<file path="src/rtl/mem_access_ctl_pkg.sv">
// Shared definitions for the memory access controller: default widths and FSM state encoding.
package mem_access_ctl_pkg;

  localparam int DATA_W_DEF   = 8;
  localparam int RAM_SIZE_DEF = 32;

  typedef enum logic [2:0] {
    IDLE,
    PTR,
    PTR_W,
    RD,
    RD_W,
    WR,
    DONE
  } state_t;

endpackage

</file>
<file path="src/rtl/mem_access_ctl.sv">
// Single-request controller for an external synchronous RAM; supports direct and
// pointer-indirect reads and writes, with an error flag for out-of-range pointers.
module mem_access_ctl
  import mem_access_ctl_pkg::*;
#(
  parameter int DATA_W   = DATA_W_DEF,
  parameter int RAM_SIZE = RAM_SIZE_DEF,
  parameter int ADDR_W   = $clog2(RAM_SIZE)
) (
  input  logic              clk,
  input  logic              rst_n,
  input  logic              req,
  input  logic              op_wr,
  input  logic              indirect,
  input  logic [ADDR_W-1:0] addr,
  input  logic [DATA_W-1:0] wdata,
  output logic              busy,
  output logic              ack,
  output logic              err,
  output logic [DATA_W-1:0] rdata,
  output logic [ADDR_W-1:0] ram_raddr,
  input  logic [DATA_W-1:0] ram_dout,
  output logic              ram_we,
  output logic [ADDR_W-1:0] ram_waddr,
  output logic [DATA_W-1:0] ram_din
);

  state_t              state, next_state;
  logic                op_q;
  logic [ADDR_W-1:0]   addr_q;
  logic [DATA_W-1:0]   wdata_q;
  logic                err_q;
  logic [DATA_W-1:0]   rdata_q;
  logic                ptr_bad;

  // A pointer is rejected if any bit above the address field is set or it indexes past the RAM.
  assign ptr_bad = ((ram_dout >> ADDR_W) != '0) || (int'(ram_dout) >= RAM_SIZE);

  always_ff @(posedge clk or negedge rst_n) begin
    if (!rst_n) begin
      state <= IDLE;
    end else begin
      state <= next_state;
    end
  end

  always_comb begin
    next_state = state;
    case (state)
      IDLE: begin
        if (req) begin
          if (indirect)   next_state = PTR;
          else if (op_wr) next_state = WR;
          else            next_state = RD;
        end
      end
      PTR:   next_state = PTR_W;
      PTR_W: begin
        if (ptr_bad)   next_state = DONE;
        else if (op_q) next_state = WR;
        else           next_state = RD;
      end
      RD:    next_state = RD_W;
      RD_W:  next_state = DONE;
      WR:    next_state = DONE;
      DONE:  next_state = IDLE;
      default: next_state = IDLE;
    endcase
  end

  always_comb begin
    busy      = (state != IDLE);
    ack       = (state == DONE);
    err       = (state == DONE) && err_q;
    ram_we    = (state == WR);
    ram_waddr = addr_q;
    ram_din   = wdata_q;
    ram_raddr = addr_q;
    rdata     = rdata_q;
  end

  // Request fields are captured once in IDLE; addr_q is later replaced by the dereferenced pointer.
  always_ff @(posedge clk or negedge rst_n) begin
    if (!rst_n) begin
      op_q    <= 1'b0;
      addr_q  <= '0;
      wdata_q <= '0;
      err_q   <= 1'b0;
      rdata_q <= '0;
    end else begin
      case (state)
        IDLE: begin
          if (req) begin
            op_q    <= op_wr;
            addr_q  <= addr;
            wdata_q <= wdata;
          end
        end
        PTR_W: begin
          if (ptr_bad) err_q  <= 1'b1;
          else         addr_q <= ram_dout[ADDR_W-1:0];
        end
        RD_W:    rdata_q <= ram_dout;
        DONE:    err_q   <= 1'b0;
        default: ;
      endcase
    end
  end

endmodule

</file>
<file path="config.mk">
export PLATFORM = asap7
export DESIGN_NAME = mem_access_ctl
export DESIGN_NICKNAME = d
export VERILOG_FILES = /design/src/rtl/mem_access_ctl_pkg.sv /design/src/rtl/mem_access_ctl.sv
export SDC_FILE = /design/constraint.sdc
export NUM_CORES = 1
export LEC_CHECK = 0
export BUFFER_PORTS_ARGS = -buffer_cell BUFx2_ASAP7_75t_R
export CAP_MARGIN = 30
export CORE_UTILIZATION = 50
export CORNER = TC
export CTS_CLUSTER_SIZE = 12
export DETAILED_ROUTE_END_ITERATION = 10
export GPL_TIMING_DRIVEN = 0
export MAX_ROUTING_LAYER = M5
export PLACE_DENSITY = 0.81
export SLEW_MARGIN = 20
export SYNTH_ARGS = -nofsm -noshare
export SYNTH_HDL_FRONTEND = slang
export SYNTH_SLANG_ARGS = --single-unit
</file>
<file path="constraint.sdc">
# times in ps, capacitances in fF
create_clock -name clk -period 290 [get_ports clk]
set_input_delay 43.5 -clock clk [delete_from_list [all_inputs] [get_ports clk]]
set_output_delay 43.5 -clock clk [all_outputs]
set_load 10 [all_outputs]
</file>
After elaboration in Yosys (flattened, before gate mapping)
Index checks and enable logic that the tools add are counted.
Operators by class
  $lt $le $gt $ge: 1
  equality and inequality tests: 9
  muxes and demuxes: 11
  reduce and logical (&&, ||, !) cells: 11
Operator list (number)
  2-to-1 mux 3 bit: 5
  one-hot mux 3 bit (5 select lines): 1
  2-to-1 mux 5 bit: 2
  one-hot mux 5 bit (2 select lines): 1
  == test 3 bit (second input constant): 3
  greater-or-equal comparator 8 x 6 -> 1 bit (second input constant): 1
  nonzero test 8 bit: 1
  == test 3 x 2 -> 1 bit (second input constant): 2
  != test 2 bit (second input constant): 3
  AND reduction 2 bit: 2
  nonzero test 2 bit: 2
  == test 3 x 1 -> 1 bit (second input constant): 1
  logical NOT 3 bit: 1
  AND reduction 3 bit: 1
  nonzero test 3 bit: 1
  one-hot mux 1 bit (2 select lines): 1
  OR reduction 2 bit: 1
  logical AND 1 bit: 1
  logical OR 1 bit: 1
  2-to-1 mux 1 bit: 1
Storage, ports and cells
  bits in registers: 26
  word-level logic and storage cells: 38

Depth between registers and ports, before layout
Gate-level depths: netlist of the first run.
  word-level depth: 4
  gate-level depth with buffers: 5
  mapped depth without buffers: 3

Least setup slack after synthesis of the first run
OpenSTA, ideal clock, no wires.
  path type: register to output
  start point: reg state[1]
  end point: out err
  arrival: 214.8 ps
  slack: 31.7 ps
  cell stages (with the launch flop): 5
  buffers on the path: 2
  cells stage by stage: DFFASRHQNx1 > BUFx2 > BUFx2 > OR3x1 > NOR2x1
On the way
  word-level cells in the longest chain between the ends: 2
Ends and longest elaborated chain
  start, declared: RTL line mem_access_ctl.sv:28  | state_t state, next_state;
  start signal, assigned: RTL line mem_access_ctl.sv:43  | state <= next_state;
  == test 3 bit: RTL line mem_access_ctl.sv:74  | err = (state == DONE) && err_q;
  logical AND 1 bit: RTL line mem_access_ctl.sv:74
  end, declared: RTL line mem_access_ctl.sv:19  | output logic err,
Every way passes these cells.

Worst setup path after layout of the first run
Same ends and word-level chain as after synthesis.

==> flow_summary.json, run 1 <==
{
  "row_count": 22,
  "die_w_microns": 8.180,
  "drive_above_1_share": 0.3799,
  "cp_data_required_time_ps": 247,
  "skew_ps": 4.635,
  "tns_ps": 0,
  "clock_power_share": 0.056,
  "ios": 56,
  "status": "finished with violations",
  "hold_slack_ps": -0.2313,
  "nets": 256,
  "drc": 0,
  "via_per_inst": 5.601,
  "finalCriticalPeriod_ps": 284.2,
  "routed_wl_microns": 414,
  "relSlewSlack": 0.6401,
  "diodes": 0,
  "period_share": 0.9800,
  "overflow": 0,
  "worst_pin_slew_ps": 115.2,
  "maxClockFrequency_ghz": 3.519,
  "first_pass_iters": 4,
  "critPathLaunchType": "flop",
  "hp-class": "primary input to asynchronous set/reset pin",
  "cts_tree": "built",
  "syn_inst": 140,
  "seq_area_frac_synth": 0.5160,
  "core-area_sq_um": 36.25,
  "ant_nets": 0,
  "crit_arrival_ps": 241,
  "fin_util": 0.7301,
  "violations": "negative hold slack",
  "grtUsageTotal": 0.1009,
  "cts_root_buf": "BUFx2",
  "place.detailed.hpwl_microns": 332.2,
  "clkTransAtPathRegs_ps": 45,
  "p_sw_frac": 0.5304,
  "place_area_sq_um": 25.49,
  "first_global_vias": 1521,
  "power_uw": 797.9,
  "dr.first_iter.drc_count": 35,
  "internal_power_uw": 374.7,
  "numPortBuffers": 55,
  "slew_viol_final": 0,
  "yosysUniqueCellTypes": 19,
  "cp_max_fo": 11,
  "path_class": "flop to output pin",
  "leakage_nw": 17.37,
  "clockBufferDepth": 2,
  "cts.sinks": 26,
  "pre_cts_slack_ps": 19.96,
  "fin_area_sq_um": 26.46,
  "vias": 1529,
  "comb_power_share": 0.680,
  "grt_max_degree": 27,
  "cts_buffers": 3,
  "worst_slack_ps": 5.814,
  "netlist_area_sq_um": 19.10,
  "ys.warnings.count": 1,
  "dp.cells": 264,
  "pwr-share-seq": 0.264,
  "wl_per_cell_microns": 1.516,
  "finalHoldViolCount": 1,
  "layout.cells.non_filler": 273,
  "place.gp.congestion": 0.5776,
  "clk_latency_ps": 51,
  "cp-end-kind": "output pin",
  "ys_seq_elements": 26,
  "grt_pass1_wl_microns": 661,
  "ir_worst_vdd_mv": 8.677,
  "maxCapViolCount": 0,
  "switchingPower_uw": 423.2,
  "power_density_mw_per_mm2": 30150,
  "dieArea_sq_um": 66.91,
  "htree_levels": 1,
  "start_util": 0.5270,
  "setup_violations": 0,
  "avgSynthCellArea_sq_um": 0.1364,
  "die_h_microns": 8.180,
  "synthToLayoutAreaGrowth_pct": 38.55
}
==> synth_stat cells (all sizes together) <==
cell type | instances | area [sq um]
AO21 | 17 | 1.487
OR3 | 3 | 0.2624
INV | 33 | 1.443
AND3 | 3 | 0.2624
TIEHI | 1 | 0.04374
DFFASRHQN | 26 | 9.856
AO221 | 2 | 0.2916
NOR3 | 1 | 0.1604
OA21 | 1 | 0.1021
AND2 | 2 | 0.1750
OR4 | 5 | 0.5103
NOR2 | 10 | 0.8748
OA211 | 7 | 0.8165
AO31 | 1 | 0.2333
NAND2 | 8 | 0.6998
AND4 | 9 | 0.9185
BUF | 11 | 0.9623
==> path summary, 6_finish.rpt <==
| check | startpoint | to | slack [ps] | depth (start not counted) |
|---|---|---|---|---|
| setup / recovery | state[1] | err | 6 | 4 |
| max in group asynchronous | rst_n | ram_raddr[0] | 259 | 1 |
| setup reg to reg | state[2] | ram_raddr[4] | 53 | 5 |
| min in group clk | wdata[0] | ram_din[0] | 3 | 2 |
| hold / removal | rst_n | ram_raddr[4] | -0.2 | 1 |
| hold reg to reg | rdata[5] | rdata[5] | 68 | 2 |
==> cells in the final DEF (no fill, tap or decap), types with 2 or more instances in the layout <==
cell type,n
AND2x2,2
AND3x1,3
AND4x1,9
AO21x1,17
AO221x1,2
BUFx2,62
BUFx3,7
BUFx6f,5
DFFASRHQNx1,26
INVx1,32
NAND2x1,8
NOR2x1,10
OA211x2,7
OR3x1,3
OR4x1,5
TIEHIx1,26
==> area by class of cell <==
cell class,count,area [sq um]
plain buffers,10,0.9623
clock buffers,3,0.2187
clock inverters,1,0.07290
fillers,211,9.783
inverters,33,1.458
multi-input cells,69,6.794
flip-flops and latches,26,9.856
well taps,44,1.283
tie cells,26,1.137
repair buffers,61,4.680
==> power groups by stage <==
stage                     clock network, mW  logic [mW]  registers (mW)
after detailed placement                  0       0.515           0.218
after global placement                    0       0.510           0.216
after floorplan                           0       0.421           0.212
after global routing                 0.0479       0.558           0.214
after CTS                            0.0459       0.531           0.213
final                                0.0450       0.542           0.211
==> registers in the layout, indices dropped and copies added (netlist names) <==
register and count:
ram_raddr 5, state 3, ram_din 8, rdata 8, op_q 1, err_q 1
==> routing by layer <==
metal	vias up	global-route usage	wire length, microns
M2	798	0.1622	149
M6	0	-	0
M3	98	0.1588	205
M7	-	-	0
M5	0	0.03704	25
M4	32	0.02043	33
M1	601	-	-
==> cells by family (layout without fill, tap and decap cells) <==
family / count (synthesis) / in the layout / synth area share
buffers and inverters: 44 / 108 / 0.1260
other: 1 / 26 / 0.002290
AOI/OAI and AO/OA: 28 / 28 / 0.1534
and+or+nand+nor: 41 / 41 / 0.2023
DFF: 26 / 26 / 0.5160
==> critical path, cell delays in order (launching register included) <==
cell	delay, ps
DFFASRHQNx1	79
BUFx6f	30
OR3x1	38
NOR2x1	16
BUFx6f	25
==> what timing repair did <==
action | in CTS | in global routing
hold buffers | 0 | 0
setup endpoints to repair | 4 | 3
pin swaps | 1 | 0
setup buffers | 3 | 3
resized for setup | 8 | 1
Power figures use the tool's default switching activity.
==> run 2: changes to the inputs <==
CORE_UTILIZATION = 45   (was 50)
PLACE_DENSITY = 0.77   (was 0.81)
clock period = 250 ps   (was 290 ps; I/O delays follow)
==> run 2 against run 1 <==
  * The run ends with negative setup slack unresolved
  * Sequential share of layout area shrank 1.8 points
  * Cell area is 5.2% higher
  * Count of clock-buffer cells in the layout is the same
  * Cell count is 6.2% higher
  * Setup slack worse by 24 ps
  * Global-route usage decreased by 0.43 points
  * Clock skew is 0.19 ps higher
  * Power up 19%
  * Register-to-register slack got worse by 45 ps
==> flow_summary.json, run 2 (synthesis gave the netlist of run 1 again) <==
{
  "status": "finished with violations",
  "violations": "negative setup slack",
  "final-seq-area_sq_um": 9.856,
  "hp-class": "primary input to asynchronous set/reset pin",
  "p_sw_frac": 0.5205,
  "critPathSlowestCell": "DFFASRHQNx1",
  "htree_levels": 1,
  "path_class": "flop to output pin",
  "routed_wl_microns": 427,
  "power_uw": 951.3,
  "rsz0062_at_grt": "yes",
  "cts_tree": "built",
  "fin_area_sq_um": 27.83,
  "pwr-share-seq": 0.259,
  "place.gp.congestion": 0.5655,
  "cts_buffers": 3,
  "grtUsageTotal": 0.09660,
  "slowest_delay_ps": 77,
  "drt-m2-wl_microns": 155,
  "via_per_inst": 5.469,
  "grt_max_degree": 27,
  "critPathLaunchType": "flop",
  "cp-end-kind": "output pin",
  "finalHoldViolCount": 0,
  "nets": 271,
  "crit_arrival_ps": 231,
  "worst_pin_slew_ps": 111.1,
  "dieArea_sq_um": 72.49,
  "ios": 56,
  "r2r_cells": 5,
  "vias": 1586,
  "die_h_microns": 8.514,
  "finalCriticalPeriod_ps": 268.6,
  "maxClockFrequency_ghz": 3.723,
  "cp_max_fo": 4,
  "ant_nets": 0,
  "relSlewSlack": 0.6527,
  "multi_input_area_sq_um": 6.794,
  "dr.first_iter.drc_count": 38,
  "tns_ps": -38.83,
  "skew_ps": 4.821,
  "final_cell_mix": "70 x BUFx2, 32 x INVx1, 26 x DFFASRHQNx1, 26 x TIEHIx1, 17 x AO21x1",
  "power_density_mw_per_mm2": 34180,
  "cts_root_buf": "BUFx2",
  "row_count": 23,
  "slew_viol_final": 0,
  "diodes": 0,
  "synthToLayoutAreaGrowth_pct": 45.72,
  "leakage_nw": 19.03,
  "first_pass_iters": 3,
  "internal_power_uw": 456.1,
  "wl_m4_microns": 47,
  "drive_above_1_share": 0.4180,
  "period_share": 1.074,
  "layout_commonest_cell": "BUFx2",
  "worst_slack_ps": -18.57,
  "cts.sinks": 26,
  "first_global_vias": 1515,
  "route.m3.wl_microns": 196,
  "numPortBuffers": 55,
  "place.detailed.hpwl_microns": 316.5,
  "fin_util": 0.6917,
  "clkTransAtPathRegs_ps": 45,
  "ir_worst_vdd_mv": 9.902,
  "critical_path.cell_chain": "INVx1 -> OR3x1 -> NOR2x1 -> BUFx6f",
  "overflow": 0,
  "grt_pass1_wl_microns": 664,
  "maxCapViolCount": 0,
  "clk_latency_ps": 51,
  "place_area_sq_um": 25.54,
  "clockBufferDepth": 2,
  "comb_power_share": 0.686,
  "switchingPower_uw": 495.1,
  "fillers": 236,
  "core-area_sq_um": 40.24,
  "clock_power_share": 0.055,
  "start_util": 0.4746,
  "setup_violations": 3,
  "cp_data_required_time_ps": 213,
  "drc": 0,
  "wl_per_cell_microns": 1.472,
  "die_w_microns": 8.514
}
## run 2: cell count changes in the layout (fill, tap and decap cells not counted)
cell,before,now
BUFx3,7,12
BUFx2,62,70
BUFx6f,5,7
## run 2: metal layers
layer | GRT usage | share of wire
M2 | 0.1541 | 0.36
M3 | 0.1465 | 0.46
M4 | 0.02859 | 0.11
M5 | 0.03438 | 0.066
M6 | - | 0
M7 | - | 0
## run 2: worst paths after layout
kind                       slack [ps]   startpoint           end
setup reg to reg                    8     state[2]  ram_raddr[4]
setup / recovery                  -19     state[0]           err
max in group asynchronous         211        rst_n    ram_din[6]
min in group clk                   12  ram_dout[1]      rdata[1]
hold / removal                      9        rst_n         err_q
hold reg to reg                    67     rdata[4]      rdata[4]
## run 2: area by class of cell
class,count,share of cell area
well taps,46,0.04819
clock buffers,3,0.007858
inverters,33,0.05238
plain buffers,9,0.02933
repair buffers,77,0.2205
flip-flops and latches,26,0.3541
tie cells,26,0.04086
clock inverters,1,0.002619
multi-input cells,69,0.2441
## run 2: per-stage QoR
step	hold slack (ps)	setup WS (ps)	instances
6_report	9.374	-18.57	290
5_1_grt	10.99	-26.17	290
4_1_cts	11.86	-16.81	288
3_5_place_dp	59.23	-14.79	266
3_3_place_gp	59.20	-13.23	266
2_1_floorplan	16.34	-2.318	165
## run 2: worst max-delay path, delay by kind of cell (launching register included)
family	cells	cell delay (ps)
flip-flops	1	77
AND/OR/NAND/NOR	2	57
buffers and inverters	2	45
## run 2: timing repair
action | 4_1_cts | 5_1_grt
pin swaps | 2 | 0
gates resized for setup | 16 | 0
setup buffers | 9 | 3
endpoints found under the hold margin | 35 | 0
hold buffers | 10 | 0
setup endpoints to repair | 4 | 9
## run 2: power by group through the flow
stage / Clock (mW) / Combinational (mW) / Sequential, mW
5_1_grt: 0.0552 / 0.672 / 0.251
2_1_floorplan: 0 / 0.488 / 0.246
3_3_place_gp: 0 / 0.592 / 0.251
4_1_cts: 0.0526 / 0.651 / 0.246
6_report: 0.0527 / 0.652 / 0.246
3_5_place_dp: 0 / 0.597 / 0.252
==> run 3: changes to the inputs <==
CORE_ASPECT_RATIO = 0.8   (was default)
==> run 3 against run 2 <==
  * The run still ends with negative setup slack unresolved
  * Highest routed layer unchanged
  * Sequential share of layout area rose by 0.36 points
  * Core utilization fell by 2.0 points
  * Die area rose by 0.22%
  * Critical path depth did not move
==> flow_summary.json, run 3 (synthesis gave the netlist of run 1 again) <==
{
  "skew_ps": 5.463,
  "internal_power_uw": 462.8,
  "clk_latency_ps": 50,
  "grt_max_degree": 27,
  "dr.first_iter.drc_count": 45,
  "worst_slack_ps": -12.36,
  "grtUsageTotal": 0.09847,
  "htree_levels": 1,
  "drive_above_1_share": 0.4108,
  "row_count": 21,
  "setup_violations": 3,
  "status": "finished with violations",
  "period_share": 1.049,
  "tns_ps": -27.36,
  "overflow": 0,
  "first_pass_iters": 2,
  "nets": 268,
  "cp_data_required_time_ps": 213,
  "r2r_setup_slack_ps": 9,
  "die_w_microns": 9.283,
  "worst_pin_slew_ps": 112.8,
  "finalHoldViolCount": 0,
  "diodes": 0,
  "cts_buffers": 3,
  "clkTransAtPathRegs_ps": 42,
  "fin_area_sq_um": 27.56,
  "rsz0062_at_grt": "yes",
  "pwr-share-seq": 0.256,
  "vias": 1619,
  "maxClockFrequency_ghz": 3.812,
  "dieArea_sq_um": 72.65,
  "start_util": 0.4655,
  "cts.sinks": 26,
  "drc": 0,
  "relSlewSlack": 0.6475,
  "die_h_microns": 7.826,
  "wl_per_cell_microns": 1.516,
  "layout_commonest_cell": "BUFx2",
  "final_cell_mix": "68 x BUFx2, 32 x INVx1, 26 x DFFASRHQNx1, 26 x TIEHIx1, 17 x AO21x1",
  "ios": 56,
  "routed_wl_microns": 429,
  "synthToLayoutAreaGrowth_pct": 44.27,
  "clock_power_share": 0.065,
  "cts_root_buf": "BUFx2",
  "hp-class": "primary input to flop",
  "switchingPower_uw": 491.5,
  "finalCriticalPeriod_ps": 262.4,
  "min_to": "ram_din[1]",
  "r2r-end": "ram_raddr[4]",
  "place_area_sq_um": 25.43,
  "place.gp.congestion": 0.5487,
  "path_class": "flop to output pin",
  "ir_worst_vdd_mv": 10.24,
  "p_sw_frac": 0.5150,
  "first_global_vias": 1515,
  "wl_m4_microns": 35,
  "min_path_cells": 2,
  "cp_max_fo": 3,
  "ant_nets": 0,
  "slew_viol_final": 0,
  "via_per_inst": 5.721,
  "core-area_sq_um": 41.03,
  "critPathLaunchType": "flop",
  "clockBufferDepth": 2,
  "r2r_cells": 5,
  "maxCapViolCount": 0,
  "leakage_nw": 18.84,
  "power_uw": 954.3,
  "regToRegStartpoint": "state[2]",
  "comb_power_share": 0.679,
  "hold_start": "wdata[1]",
  "grt_pass1_wl_microns": 700,
  "crit_arrival_ps": 225,
  "cp-end-kind": "output pin",
  "power_density_mw_per_mm2": 34630,
  "violations": "negative setup slack",
  "drt-m2-wl_microns": 181,
  "place.detailed.hpwl_microns": 317.6,
  "route.m3.wl_microns": 190,
  "numPortBuffers": 55,
  "cts_tree": "built",
  "hold_slack_ps": 1.557
}
## run 3: routing by layer
layer / share of wire / vias up / GRT usage
M1: - / 625 / -
M2: 0.42 / 871 / 0.1817
M3: 0.44 / 100 / 0.1398
M4: 0.082 / 23 / 0.02617
M5: 0.051 / 0 / 0.02219
M6: 0 / 0 / -
M7: 0 / - / -
## run 3: through the flow
step | util | worst slack (ps) | cells
2_1_floorplan | - | -2.318 | 165
3_3_place_gp | 0.6198 | -13.07 | 262
3_5_place_dp | 0.6198 | -15.51 | 262
4_1_cts | 0.6624 | -12.33 | 279
5_1_grt | 0.6716 | -18.97 | 283
6_report | 0.6716 | -12.36 | 283
## run 3: worst max path at each step
stage / endpoint / startpoint / depth (start not counted) / slack [ps]
detailed placement: err / state[1] / 5 / -16
global placement: err / state[1] / 5 / -13
CTS: err / state[1] / 4 / -12
finish: err / state[1] / 4 / -12
global route: ack / state[1] / 4 / -19
floorplan: err / state[1] / 4 / -2
## run 3: power by group through the flow
stage	Sequential (mW)	Clock (mW)	Combinational, mW
after floorplan	0.246	0	0.488
after global placement	0.250	0	0.593
after detailed placement	0.251	0	0.597
after CTS	0.244	0.0625	0.639
after global routing	0.248	0.0653	0.668
final	0.244	0.0616	0.648
## run 3: cell type report
| class | instances | area [sq um] |
|---|---|---|
| clock buffers | 4 | 0.3937 |
| multi-input cells | 69 | 6.794 |
| inverters | 33 | 1.458 |
| flip-flops and latches | 26 | 9.856 |
| tie cells | 26 | 1.137 |
| plain buffers | 10 | 0.9623 |
| well taps | 42 | 1.225 |
| repair buffers | 73 | 5.730 |
| fillers | 237 | 13.47 |
## run 3: critical path: stages (launching register included)
cell and delay, ps:
DFFASRHQNx1 73, BUFx6f 25, OR3x1 36, NOR2x1 16, BUFx6f 25
## run 3: repair_timing
| action | 4_1_cts | 5_1_grt |
|---|---|---|
| pin swaps | 1 | 0 |
| setup buffers | 7 | 3 |
| hold endpoints to repair | 23 | 1 |
| hold buffers | 7 | 1 |
| resized for setup | 13 | 2 |
| setup endpoints to repair | 4 | 8 |
